File: config.mk
export PLATFORM = ihp-sg13g2
export DESIGN_NAME = calc_seq_ctrl
export DESIGN_NICKNAME = d
export VERILOG_FILES = /design/src/rtl/calc_pkg.sv /design/src/rtl/calc_bin2bcd.sv /design/src/rtl/calc_seq_ctrl.sv
export SDC_FILE = /design/constraint.sdc
export NUM_CORES = 1
export LEC_CHECK = 0
export ABC_AREA = 1
export BUFFER_PORTS_ARGS = -buffer_cell sg13g2_buf_2
export CAP_MARGIN = 20
export CORE_ASPECT_RATIO = 2
export CORE_MARGIN = 25
export CORE_UTILIZATION = 35
export CTS_BUF_LIST = sg13g2_buf_2 sg13g2_buf_4 sg13g2_buf_8
export DETAILED_ROUTE_END_ITERATION = 16
export PLACE_DENSITY = 0.51
export SYNTH_ARGS = -nofsm -noshare
export SYNTH_HDL_FRONTEND = slang
export SYNTH_SLANG_ARGS = --single-unit
File: constraint.sdc
create_clock -name clk -period 3.59 [get_ports clk]
set_input_delay 0.5385 -clock clk [delete_from_list [all_inputs] [get_ports clk]]
set_output_delay 0.5385 -clock clk [all_outputs]
set_load 0.02 [all_outputs]
File: src/rtl/calc_pkg.sv
// Shared types and constants for the switch-driven calculator sequencer.
package calc_pkg;

    typedef enum logic [2:0] {IDLE, ISSUE, CONVERT, SHOW, SHOW_ERR, HOLD} state_e;
    typedef enum logic [1:0] {HUND, TENS, ONES} dpos_e;

    localparam logic [2:0] OP_CLR      = 3'b111;
    localparam logic [3:0] DIG_E       = 4'hE;
    localparam int         DEF_DWELL   = 1000;
    localparam int         DEF_GAP     = 100;
    localparam int         DEF_TIMEOUT = 15;

    function automatic int max2(int a, int b);
        return (a > b) ? a : b;
    endfunction

    // Select one BCD digit by display position.
    function automatic logic [3:0] bcd_pick(dpos_e p, logic [3:0] h, logic [3:0] t, logic [3:0] o);
        case (p)
            HUND:    return h;
            TENS:    return t;
            default: return o;
        endcase
    endfunction

endpackage

File: src/rtl/calc_bin2bcd.sv
// Iterative double-dabble: 8-bit binary to three BCD digits, one bit per cycle.
module calc_bin2bcd (
    input  logic       clk,
    input  logic       rst_n,
    input  logic       start,
    input  logic [7:0] bin,
    output logic       done,
    output logic [3:0] hund,
    output logic [3:0] tens,
    output logic [3:0] ones
);

    logic [7:0]  sh;
    logic [11:0] bcd;
    logic [2:0]  cnt;
    logic        run;

    // One shift-add-3 iteration on the {bcd, shift} register pair.
    function automatic logic [19:0] dd_step(logic [11:0] b, logic [7:0] s);
        logic [11:0] a;
        a = b;
        for (int n = 0; n < 3; n++)
            if (a[n*4 +: 4] >= 4'd5) a[n*4 +: 4] = a[n*4 +: 4] + 4'd3;
        return {a[10:0], s, 1'b0};
    endfunction

    // First iteration happens on the start edge, seven more follow; done pulses after the eighth.
    always_ff @(posedge clk) begin
        if (!rst_n) begin
            sh   <= '0;
            bcd  <= '0;
            cnt  <= '0;
            run  <= 1'b0;
            done <= 1'b0;
        end else begin
            done <= 1'b0;
            if (start && !run) begin
                {bcd, sh} <= dd_step(12'd0, bin);
                cnt       <= 3'd7;
                run       <= 1'b1;
            end else if (run) begin
                {bcd, sh} <= dd_step(bcd, sh);
                cnt       <= cnt - 1'b1;
                if (cnt == 3'd1) begin
                    run  <= 1'b0;
                    done <= 1'b1;
                end
            end
        end
    end

    assign hund = bcd[11:8];
    assign tens = bcd[7:4];
    assign ones = bcd[3:0];

endmodule

File: src/rtl/calc_seq_ctrl.sv
// Calculator sequencer: "=" edge detect, ALU req/ack transaction, BCD digit scheduling.
module calc_seq_ctrl
    import calc_pkg::*;
#(
    parameter int DWELL_CYCLES = DEF_DWELL,
    parameter int GAP_CYCLES   = DEF_GAP,
    parameter int ALU_TIMEOUT  = DEF_TIMEOUT
) (
    input  logic       clk,
    input  logic       rst_n,
    input  logic       eq_in,
    input  logic [2:0] op_in,
    input  logic [3:0] val_in,
    output logic       alu_req,
    output logic [2:0] alu_op,
    output logic [7:0] alu_a,
    output logic [7:0] alu_b,
    input  logic       alu_ack,
    input  logic [7:0] alu_result,
    input  logic       alu_err,
    output logic [3:0] digit_out,
    output logic       dp_out,
    output logic       blank_out,
    output logic       busy,
    output logic       err
);

    localparam int             CW       = $clog2(max2(DWELL_CYCLES, GAP_CYCLES) + 1);
    localparam int             TW       = $clog2(ALU_TIMEOUT + 1);
    localparam logic [CW-1:0]  DWELL_LD = CW'(DWELL_CYCLES - 1);
    localparam logic [CW-1:0]  GAP_LD   = CW'(GAP_CYCLES - 1);
    localparam logic [TW-1:0]  TO_LAST  = TW'(ALU_TIMEOUT - 1);

    state_e        state;
    dpos_e         pos, first_pos, next_pos;
    logic          eq_q, in_gap, conv_start, conv_done, accept;
    logic [7:0]    acc;
    logic [2:0]    op_r;
    logic [3:0]    val_r, b_h, b_t, b_o;
    logic [CW-1:0] cnt;
    logic [TW-1:0] tcnt;

    calc_bin2bcd u_bcd (
        .clk   (clk),
        .rst_n (rst_n),
        .start (conv_start),
        .bin   (acc),
        .done  (conv_done),
        .hund  (b_h),
        .tens  (b_t),
        .ones  (b_o)
    );

    assign accept   = eq_in && !eq_q && (state == IDLE || state == HOLD);
    assign busy     = !(state == IDLE || state == HOLD);
    assign alu_op   = op_r;
    assign alu_a    = acc;
    assign alu_b    = {4'b0, val_r};
    assign next_pos = (pos == HUND) ? TENS : ONES;

    // Leading-zero suppression picks where the digit sequence starts.
    always_comb begin
        first_pos = ONES;
        if (b_h != 4'd0)      first_pos = HUND;
        else if (b_t != 4'd0) first_pos = TENS;
    end

    // Main sequencer; the single cnt times every dwell and gap.
    always_ff @(posedge clk) begin
        if (!rst_n) begin
            state      <= IDLE;
            pos        <= HUND;
            eq_q       <= 1'b0;
            in_gap     <= 1'b0;
            conv_start <= 1'b0;
            acc        <= '0;
            op_r       <= '0;
            val_r      <= '0;
            cnt        <= '0;
            tcnt       <= '0;
            alu_req    <= 1'b0;
            err        <= 1'b0;
            digit_out  <= '0;
            dp_out     <= 1'b0;
            blank_out  <= 1'b1;
        end else begin
            eq_q       <= eq_in;
            conv_start <= 1'b0;
            case (state)
                IDLE, HOLD: begin
                    if (accept) begin
                        err       <= 1'b0;
                        op_r      <= op_in;
                        val_r     <= val_in;
                        blank_out <= 1'b1;
                        dp_out    <= 1'b0;
                        if (op_in != OP_CLR) begin
                            state   <= ISSUE;
                            alu_req <= 1'b1;
                            tcnt    <= '0;
                        end else begin
                            acc        <= '0;
                            state      <= CONVERT;
                            conv_start <= 1'b1;
                        end
                    end
                end
                ISSUE: begin
                    if (alu_ack && !alu_err) begin
                        alu_req    <= 1'b0;
                        acc        <= alu_result;
                        state      <= CONVERT;
                        conv_start <= 1'b1;
                    end else if (alu_ack || tcnt == TO_LAST) begin
                        alu_req   <= 1'b0;
                        err       <= 1'b1;
                        state     <= SHOW_ERR;
                        digit_out <= DIG_E;
                        dp_out    <= 1'b0;
                        blank_out <= 1'b0;
                        cnt       <= DWELL_LD;
                    end else begin
                        tcnt <= tcnt + 1'b1;
                    end
                end
                CONVERT: begin
                    if (conv_done) begin
                        state     <= SHOW;
                        pos       <= first_pos;
                        in_gap    <= 1'b0;
                        digit_out <= bcd_pick(first_pos, b_h, b_t, b_o);
                        dp_out    <= (first_pos == ONES);
                        blank_out <= 1'b0;
                        cnt       <= DWELL_LD;
                    end
                end
                SHOW: begin
                    if (cnt != '0) begin
                        cnt <= cnt - 1'b1;
                    end else if (in_gap) begin
                        in_gap    <= 1'b0;
                        pos       <= next_pos;
                        digit_out <= bcd_pick(next_pos, b_h, b_t, b_o);
                        dp_out    <= (next_pos == ONES);
                        blank_out <= 1'b0;
                        cnt       <= DWELL_LD;
                    end else if (pos == ONES) begin
                        state <= HOLD;
                    end else begin
                        in_gap    <= 1'b1;
                        blank_out <= 1'b1;
                        dp_out    <= 1'b0;
                        cnt       <= GAP_LD;
                    end
                end
                SHOW_ERR: begin
                    if (cnt != '0) cnt <= cnt - 1'b1;
                    else           state <= HOLD;
                end
                default: state <= IDLE;
            endcase
        end
    end

endmodule

## After elaboration in Yosys (flattened, before gate mapping)

Cells that the tools add are included.
Widths: inputs -> output; s select.

| word-level totals | value |
|---|---|
| bits in registers | 69 |
| bits of input ports | 20 |
| output and inout bits | 28 |
| word-level logic and storage cells | 183 |

| cells by class | value |
|---|---|
| add/subtract/negate cells | 6 |
| magnitude comparators | 3 |
| eq/ne operators | 30 |
| multiplexer cells | 84 |
| bitwise gates (word level) | 2 |
| reductions and logical operators | 37 |

Operators by type and width:

| kind | number |
|---|---|
| $mux 10 | 7 |
| $mux 4 | 11 |
| $mux 8 | 5 |
| $pmux 10 s4 | 1 |
| $mux 3 | 11 |
| $mux 1 | 29 |
| $ne 2x2->1 const B | 13 |
| $pmux 4 s2 | 3 |
| $pmux 8 s2 | 1 |
| $reduce_and 4->1 | 4 |
| $reduce_bool 4->1 | 4 |
| $pmux 3 s5 | 1 |
| $mux 2 | 7 |
| $reduce_and 7->1 | 2 |
| $ge 4x3->1 const B | 3 |
| $pmux 4 s3 | 1 |
| $reduce_and 6->1 | 2 |
| $reduce_bool 10->1 | 1 |
| $sub 10x1->10 const B | 1 |
| $ne 3x3->1 const B | 3 |
| $add 4x2->4 const B | 2 |
| $pmux 1 s2 | 4 |
| $pmux 1 s4 | 2 |
| $eq 2x2->1 const B | 3 |
| other kinds (24) | 41 |

## Longest topological paths before layout

Gate-level depths: netlist of run 1.

| logic depth | value |
|---|---|
| word-level depth | 7 |
| depth in mapped cells | 13 |
| gate-level depth less buffers | 13 |

## Cells and area by module

Synthesis of run 1 repeated with hierarchy kept, for this count alone.

| unflattened totals | value |
|---|---|
| cell total of the unflattened synthesis | 513 |
| area, all modules | 7065.1 um^2 |

Modules (own cells, without submodules):

| module | instances | cells each | area each (um^2) | seq. area each (um^2) |
|---|---|---|---|---|
| calc_seq_ctrl | 1 | 359 | 4784.6 | 2204.5 |
| calc_bin2bcd | 1 | 154 | 2280.5 | 1175.7 |

## Worst setup path after synthesis of run 1

OpenSTA, ideal clock, no wires.

| timing | value |
|---|---|
| path type | reg2reg |
| start | register cnt[0] |
| end | register cnt[9] |
| library setup time | 0.126 ns |
| arrival | 1.281 ns |
| data required time | 3.464 ns |
| slack | 2.183 ns |
| stages on the path, launching flop included | 11 |
| buffers on the path | 1 |
| clock period less this slack | 1.407 ns |
| path through | dfrbpq_1 > nor2_2 > nand4_1 > nor3_2 > nand4_1 > nand2_1 > nand2_2 > nand2_1 > buf_8 > nand2_1 > a21oi_1 |

| between the ends | value |
|---|---|
| cells in the longest elaborated chain, start to end | 3 |
| elaborated cells on any way between the ends | 8 |
| classes of those cells | add/sub (1); eq/ne (2); mux (3); reduce/logical (2) |

RTL lines:

| item | RTL line | source |
|---|---|---|
| from (decl) | calc_seq_ctrl.sv:40 | `logic [CW-1:0] cnt;` |
| from (signal assigned) | calc_seq_ctrl.sv:139 | `cnt <= cnt - 1'b1;` |
| from (signal assigned) | calc_seq_ctrl.sv:157 | `if (cnt != '0) cnt <= cnt - 1'b1;` |
| $sub 10x1->10 / $reduce_bool 10->1 (equally long branches) | calc_seq_ctrl.sv:139, calc_seq_ctrl.sv:157, calc_seq_ctrl.sv:138 |  |
| $mux 10 (tied with other cells) | calc_seq_ctrl.sv:157 |  |
| $pmux 10 s4 / $reduce_and 6->1 (equally long branches) | -- |  |

Several ways; a longest one is shown, not always the timed one. The select of a mux whose other input is x is not followed.
A chain may end at the register's enable or synchronous reset.

## Final worst setup path of run 1

| timing | value |
|---|---|
| start | register state[2] |
| end | register cnt[0] |

| between the ends | value |
|---|---|
| cells in the longest elaborated chain, start to end | 3 |
| elaborated cells on any way between the ends | 12 |
| classes of those cells | eq/ne (9); mux (1); reduce/logical (2) |

RTL lines:

| item | RTL line | source |
|---|---|---|
| from (decl) | calc_seq_ctrl.sv:34 | `state_e state;` |
| from (signal assigned) | calc_seq_ctrl.sv:71 | `state <= IDLE;` |
| from (signal assigned) | calc_seq_ctrl.sv:98 | `state <= ISSUE;` |
| from (signal assigned) | calc_seq_ctrl.sv:103 | `state <= CONVERT;` |
| $eq 3x2->1 (tied with other cells) | calc_seq_ctrl.sv:89 | `case (state)` |
| $ne 4x4->1 (no source line) (tied with other cells) | -- |  |
| $reduce_and 6->1 (no source line) | -- |  |

Several ways; a longest one is shown, not always the timed one.

==> results of run 1 <==
==> cells by family after synthesis <==
logic type             count (synthesis)  synth area share (%)
AO/OA/AOI/OAI                        109                  15.2
XOR/XNOR                              10                  2.10
buffers and inverters                 83                  7.43
flip-flops                            69                  48.9
other                                  2                 0.210
AND/OR/NAND/NOR                      220                  26.2
==> worst reg2reg max path: stages, from the launching register on <==
cell	delay, ps
dfrbpq_1	200
inv_1	80
nand2_2	110
nor2_2	160
inv_1	120
nor2_1	150
inv_1	110
nor2_1	190
a21oi_2	140
nand2_1	100
buf_1	170
nand2_1	80
a21oi_1	80
==> how the worst max path moves through the flow <==
stage                   to     start  cells after the start  slack [ps]
floorplan           cnt[9]    cnt[0]                     10        2180
global placement    cnt[2]  state[2]                     13        1840
detailed placement  cnt[0]  state[2]                     12        1800
CTS                 cnt[0]  state[2]                     12        1790
global route        cnt[1]  state[2]                     12        1530
finish              cnt[0]  state[2]                     12        1760
==> stage by stage <==
| stage | power (mW) | hold slack [ps] | std cells |
|---|---|---|---|
| 2_1_floorplan | 1.81 | 276 | 564 |
| 3_5_place_dp | 2.00 | 300 | 604 |
| 6_report | 2.57 | 303 | 632 |
| 5_1_grt | 2.73 | 325 | 632 |
| 3_3_place_gp | 2.00 | 295 | 604 |
| 4_1_cts | 2.59 | 309 | 632 |
==> report_power, final <==
part | switching (mW) | internal [mW]
Clock | 0.226 | 0.353
Combinational | 0.452 | 0.253
Sequential | 0.0587 | 1.22
Total | 0.737 | 1.83
==> cells in the mapped netlist <==
| library cell | n | area share (%) |
|---|---|---|
| a21o_1 | 1 | 0.18 |
| a21oi_1 | 49 | 6.4 |
| a21oi_2 | 1 | 0.21 |
| a221oi_1 | 6 | 1.3 |
| a22oi_1 | 10 | 1.6 |
| and2_1 | 1 | 0.13 |
| and3_1 | 1 | 0.18 |
| buf_1 | 19 | 2.0 |
| buf_2 | 2 | 0.26 |
| buf_8 | 1 | 0.34 |
| dfrbpq_1 | 69 | 49 |
| inv_1 | 60 | 4.7 |
| inv_2 | 1 | 0.11 |
| nand2_1 | 81 | 8.5 |
| nand2_2 | 5 | 0.79 |
| nand2b_1 | 7 | 0.92 |
| nand3_1 | 25 | 3.3 |
| nand3b_1 | 2 | 0.37 |
| nand4_1 | 6 | 0.95 |
| nor2_1 | 56 | 5.9 |
| nor2_2 | 3 | 0.47 |
| nor2b_1 | 16 | 2.1 |
| nor2b_2 | 2 | 0.37 |
| nor3_1 | 12 | 1.6 |
| nor3_2 | 2 | 0.47 |
| nor4_1 | 1 | 0.16 |
| o21ai_1 | 42 | 5.5 |
| tiehi | 1 | 0.11 |
| tielo | 1 | 0.11 |
| xnor2_1 | 6 | 1.3 |
| xor2_1 | 4 | 0.84 |
==> area by class of cell <==
| class | instances | area share, % |
|---|---|---|
| repair buffers | 62 | 6.41 |
| multi-input cells | 339 | 36.4 |
| clock inverters | 11 | 0.727 |
| inverters | 61 | 4.05 |
| tie cells | 73 | 6.43 |
| flip-flops and latches | 69 | 41.1 |
| clock buffers | 17 | 4.87 |
==> state kept, by name, indices dropped and copies added (netlist names), 4 cells and up <==
name,cells
tcnt,4
u_bcd.sh,7
val_r,4
digit_out,4
cnt,10
u_bcd.bcd,12
alu_a,8
==> per-layer routing <==
metal	up-vias	wire length, um
Metal5	-	0
Metal4	0	514
Metal3	75	5310
Metal2	1508	8210
Metal1	1867	-
==> run metrics, run 1 <==
outcome finished with violations; failing checks fanout limit; Total Wirelength 14000 um; hold_sp tcnt[2]; Final Hold Viols 0; Tap Count 0; critical path buffer and inverter count 4; DIE AREA 37100 um^2; required time worst endpoint 3680 ps; Top cell by count, worst path inv_1; Slew Viols, Final 0; CTS Buffer Depth 2; Ys Warns 1; endpoint class of the critical path flop; cts repair resizes 0; clk sink count 69; largest net degree at the start of global routing 17; reg-to-reg critical path endpoint cnt[0]; slowest stage cell, crit path dfrbpq_1; setup TNS 0 ps; Pwr Density 312 nW/um^2; hold path cells 2; IO Count 48; Mapped Area 6910 um^2; layout cell share with drive strength beyond 1 11.7%; Max IR drop VDD 0.00314 V; CP peak stage delay 200 ps; Syn Area/Cell 14.0 um^2; DR DRC count 0; Register-to-Register Setup Slack 1760 ps; fill count 1277; CTS Root Cell buf_8; DR pass1 iterations 4; Avg WL per Cell 22.2 um; Die X 149 um; startpoint types flop; final net count 643; DP Wirelength 11400 um; crit-path cells inv_1, nand2_2, nor2_2, inv_1, nor2_1, inv_1, nor2_1, a21oi_2, nand2_1, buf_1, nand2_1, a21oi_1; max_slew headroom 85.1%; most common cell after layout, fill and taps aside nand2_1; core area 19400 um^2; Slew @ Worst Pin 372 ps; commonest non-fill, non-tap cells in the layout nand2_1, inv_1, dfrbpq_1, tiehi, nor2_1; Reg2Reg Depth 12; dpl ws 1800 ps; Lkg Pwr 722 nW; fin crit share 51.0%; gr busiest metal Metal2; Max Cap Viol 0; Worst-Skew Late Latency 230 ps; delay-heaviest family, CP simple AND/OR/NAND/NOR gates; CTS hold repair buffers 0; Peak Freq 546 MHz; Crit Path Category reg -> reg; Synth Instances 493; grt Metal2 use 15.3%; Critical R2R Launch state[2]; antenna-violating nets left 0; RSZ-0062 raised after global routing no; IO buf count 43; Setup Skew 7.66 ps; GRT Util Overall 5.55%; total CTS buffers 17; Cell variety after synth 31; Metal4 usage in global routing 0.234%; clock edge transition at the registers on the reported setup and hold paths 30 ps; Final min period 1830 ps; Metal3 GRT Util 7.57%; placed cell area 7770 um^2; Final Core Density 42.4%; Starting Density 35.5%; register area 3380 um^2; CTS H-tree depth 4; Die Span Y 249 um; Hold WC Path Type reg -> reg; GR Overflow Total 0; Ant. Diodes 0; DR iter-0 viols 225; vias in the first global route 3432; Final Setup Violations 0; Yosys reg bits 69; Finished Cell Area 8230 um^2; global-route wire length before repair 22400 um; Area Overhead vs Synth 19.2%; Vias/cell 5.46; CTS tree done; crit-path max FO 7; worst hold endpoint tcnt[2]; initial antenna violation count 0; routability cong. 0.496; multi-input logic area 3000 um^2; via count 3450; pins over their fanout limit 1; crit path DAT 1930 ps; setup bufs post-CTS 0; register area share after synthesis 48.9%; # rows 52; final setup margin 1760 ps
(Power assumes the default switching activity.)
==> run 2, diff against run 1 <==
ABC_AREA = 0   (was 1)
clock period = 1.8 ns   (was 3.59 ns; I/O delays follow)
==> run metrics, run 2 <==
outcome finished with violations; failing checks fanout limit; Biggest register u_bcd.bcd; Pwr Density 583 nW/um^2; clock edge transition at the registers on the reported setup and hold paths 30 ps; RSZ-0062 raised after global routing no; Synth top area share 48.6%; Net Sw Frac 27.2%; GRT Util Overall 5.46%; Critical R2R Launch cnt[4]; setup TNS 0 ps; final std cells w/o fill 595; largest net degree at the start of global routing 17; Slew Viols, Final 0; Synth Instances 457; Peak Freq 665 MHz; Synth area leader dfrbpq_1; CTS tree done; Crit Path Category reg -> reg; cts repair resizes 0; Mapped Area 6960 um^2; routability cong. 0.497; setup bufs post-CTS 0; layout cell share with drive strength beyond 1 11.6%; dpl ws 312 ps; placed cells 567; DR pass1 iterations 4; Max IR drop VDD 0.00437 V; DR DRC count 0; CTS hold repair buffers 0; IO Count 48; Cell variety after synth 34; Reg2Reg Depth 6; CP Capture Point cnt[6]; Setup Skew 6.85 ps; Tot Pwr 4.81 mW; DR iter-0 viols 219; # rows 52; clk sink count 69; initial antenna violation count 0; Yosys reg bits 69; total CTS buffers 17; reg-to-reg critical path endpoint cnt[6]; endpoint class of the critical path flop; Metal3 GRT Util 6.80%; final setup margin 295 ps; Vias/cell 5.74; fin crit share 83.6%; CTS Root Cell buf_8; CTS Buffer Depth 2; Final Setup Violations 0; Top FF cell, synth dfrbpq_1; gr busiest metal Metal2; Area Overhead vs Synth 18.6%; CTS H-tree depth 4; Max Cap Viol 0; IO buf count 43; crit path DAT 1580 ps; Tap Count 0; crit path from cnt[4]; count leader, synth dfrbpq_1; DP Wirelength 11200 um; Die X 150 um; antenna-violating nets left 0; Lkg Pwr 718 nW; core area 19400 um^2; Avg WL per Cell 23.7 um; top post-synthesis cells by area dfrbpq_1, a21oi_1, nand2_1, o21ai_1, nor2_1; Final Hold Viols 0; commonest non-fill, non-tap cells in the layout dfrbpq_1, tiehi, nand2_1, a21oi_1, buf_2; vias in the first global route 3361; Final min period 1500 ps; via count 3417; Internal Pwr Total 3.50 mW; final net count 606; Die Span Y 249 um; Ys Warns 1; required time worst endpoint 1880 ps; Metal4 usage in global routing 0.0983%; Starting Density 35.8%; top cells by count, synth dfrbpq_1, nand2_1, a21oi_1; Syn Area/Cell 15.2 um^2; GR Overflow Total 0; max reg flops 12; Total Wirelength 14100 um; pins over their fanout limit 1; Final Core Density 42.5%; DIE AREA 37300 um^2; net switching power 1.31 mW; startpoint types flop; max_slew headroom 87.0%; register area share after synthesis 48.6%; combinational power share 24.4%; Worst-Skew Late Latency 230 ps; Clk pwr share 24.0%; grt Metal2 use 16.0%; crit-path max FO 7; Hold WC Path Type in -> reg; Register-to-Register Setup Slack 300 ps; Ant. Diodes 0; global-route wire length before repair 22200 um; Slew @ Worst Pin 327 ps; Reg power frac 51.6%
[run 2: worst max-delay path, stage by stage (launching register included)]
cell and delay (ps):
dfrbpq_1 210, nor4_2 250, nand3_1 230, a221oi_1 260, nor2_2 140, and2_1 130, a221oi_1 160
[run 2: power by group through the flow]
stage	Combinational, mW	Clock, mW	Sequential, mW
floorplan	0.862	0	2.49
global placement	1.17	0	2.50
global route	1.31	1.25	2.50
detailed placement	1.17	0	2.51
finish	1.18	1.16	2.48
CTS	1.18	1.19	2.49
[run 2: area by class of cell]
class	count	area (um^2)
multi-input cells	323	3120
fillers	1265	11200
clock buffers	17	401
tie cells	73	530
clock inverters	11	59.9
repair buffers	70	590
inverters	32	174
flip-flops and latches	69	3380
[run 2: worst min-delay path by stage]
stage / to / cells after the start / slack [ps] / start
6_report: eq_q / 2 / 200 / eq_in
5_1_grt: eq_q / 2 / 170 / eq_in
4_1_cts: eq_q / 2 / 180 / eq_in
3_5_place_dp: digit_out[0] / 2 / 290 / digit_out[0]
3_3_place_gp: digit_out[0] / 2 / 290 / digit_out[0]
2_1_floorplan: u_bcd.sh[3] / 2 / 280 / u_bcd.sh[2]
[run 2: cells by family (layout without fill, tap and decap cells)]
logic type                count (synthesis)  count (layout)  synth area share, %
and+or+nand+nor                         185             185                 23.2
AOI/OAI and AO/OA                       123             123                 18.0
DFF                                      69              69                 48.6
buffers and inverters                    63             130                 6.36
muxes                                     9               9                 2.35
xor gates and xnor gates                  6               6                 1.25
other                                     2              73                0.209
[run 2: per-stage QoR]
stage               hold WS (ps)  area [um^2]
floorplan                    278         7480
global placement             285         7800
detailed placement           287         7800
CTS                          185         8260
global route                 169         8260
finish                       203         8260
[run 2: metal layers]
metal	wire length, um	up-vias
Metal4	514	0
Metal1	-	1825
Metal2	8630	1511
Metal5	0	-
Metal3	4950	81
==> run 3, diff against run 2 <==
ABC_AREA = 1   (was 0)
clock period = 1.6 ns   (was 1.8 ns; I/O delays follow)
==> run metrics, run 3 (synthesized netlist as in run 1, its figures left out) <==
endpoint class of the critical path flop; Biggest register u_bcd.bcd; setup TNS 0 ps; final net count 665; Slew @ Worst Pin 201 ps; DP Wirelength 11200 um; final std cells w/o fill 654; routed wl Metal3 5270 um; core area 19400 um^2; CTS Buffer Depth 2; max_slew headroom 92.0%; Final Setup Violations 0; most common cell after layout, fill and taps aside nand2_1; Final Core Density 43.5%; Die Span Y 249 um; vias in the first global route 3474; Area Overhead vs Synth 22.5%; DIE AREA 37100 um^2; fill count 1275; Pwr Density 699 nW/um^2; Metal2 WL 8070 um; Max IR drop VDD 0.0178 V; IO buf count 43; routability cong. 0.495; Reg2Reg Depth 10; DR pass1 iterations 4; Setup Skew 2.13 ps; hold_sp eq_in; max reg flops 12; DR iter-0 viols 226; Max Cap Viol 0; crit-path max FO 8; # rows 52; CTS H-tree depth 4; reg-to-reg critical path endpoint tcnt[1]; Total Wirelength 13800 um; IO Count 48; fin crit share 90.6%; startpoint types flop; Crit Path Category reg -> reg; global-route wire length before repair 22100 um; Final Hold Viols 0; Tot Pwr 5.91 mW; Finished Cell Area 8460 um^2; GRT Util Overall 5.43%; Slew Viols, Final 0; crit path from state[0]; total CTS buffers 17; initial antenna violation count 0; layout cell share with drive strength beyond 1 13.3%; Vias/cell 5.23; Starting Density 35.5%; Final min period 1450 ps; Ant. Diodes 0; failing checks fanout limit; worst hold endpoint eq_q; GR Overflow Total 0; Worst-Skew Late Latency 230 ps; CTS Root Cell buf_8; Die X 149 um; placed cell area 7920 um^2; Peak Freq 690 MHz; clock edge transition at the registers on the reported setup and hold paths 30 ps; Hold WC Path Type in -> reg; DR WL Metal4 417 um; crit path DAT 1550 ps; largest net degree at the start of global routing 17; outcome finished with violations; via count 3420; clk sink count 69; CTS tree done; Lkg Pwr 705 nW; pins over their fanout limit 1; antenna-violating nets left 0; commonest non-fill, non-tap cells in the layout nand2_1, inv_1, tiehi, dfrbpq_1, nor2_1; Avg WL per Cell 21.0 um; Tap Count 0; required time worst endpoint 1700 ps; hold path cells 3; placed cells 624; Critical R2R Launch state[0]; DR DRC count 0; Register-to-Register Setup Slack 150 ps
## run 3: power by group
group | internal, mW | switching [mW] | total [mW]
clock network | 0.793 | 0.507 | 1.30
registers | 2.75 | 0.133 | 2.88
logic | 0.688 | 1.05 | 1.74
total | 4.23 | 1.69 | 5.91
## run 3: what timing repair did
| item | in CTS | in global routing |
|---|---|---|
| gates resized for setup | 0 | 13 |
| hold endpoints to repair | 0 | 0 |
| setup endpoints to repair | 0 | 33 |
| setup buffers | 0 | 2 |
| hold buffers | 0 | 0 |
## run 3: how the worst max path moves through the flow
stage,endpoint,slack (ps),cells past startpoint
after floorplan,cnt[9],190,10
after global placement,digit_out[1],130,10
after detailed placement,cnt[1],60,11
after CTS,cnt[1],50,11
after global routing,state[0],-10,10
final,tcnt[1],150,10
## run 3: worst max-delay path, stage by stage, from the launching register on
cell	delay, ps
dfrbpq_1	220
inv_2	120
o21ai_1	160
nand2_2	150
a21oi_1	200
nor2_1	80
nand2_1	60
a21oi_1	60
buf_1	110
nand2b_1	90
a21oi_1	70
## run 3: layout make-up
class / instances / area, um^2 / share of cell area, %
Sequential cell: 69 / 3380 / 40.0
Inverter: 61 / 337 / 3.99
Timing Repair Buffer: 84 / 731 / 8.64
Clock inverter: 11 / 59.9 / 0.708
Tie cell: 73 / 530 / 6.26
Clock buffer: 17 / 401 / 4.74
Multi-Input combinational cell: 339 / 3020 / 35.7
## run 3: metrics by stage
| stage | setup slack, ps | hold WS [ps] |
|---|---|---|
| 2_1_floorplan | 193 | 276 |
| 3_3_place_gp | 129 | 295 |
| 3_5_place_dp | 64.3 | 301 |
| 4_1_cts | 53.0 | 156 |
| 5_1_grt | -10.6 | 148 |
| 6_report | 151 | 170 |
## run 3: metal layers
metal | vias to the layer above | part of all wire, % | global-route usage [%]
Metal5 | - | 0 | 0
Metal4 | 0 | 3.0 | 0.222
Metal3 | 54 | 38 | 7.63
Metal2 | 1457 | 59 | 14.6
Metal1 | 1909 | - | -
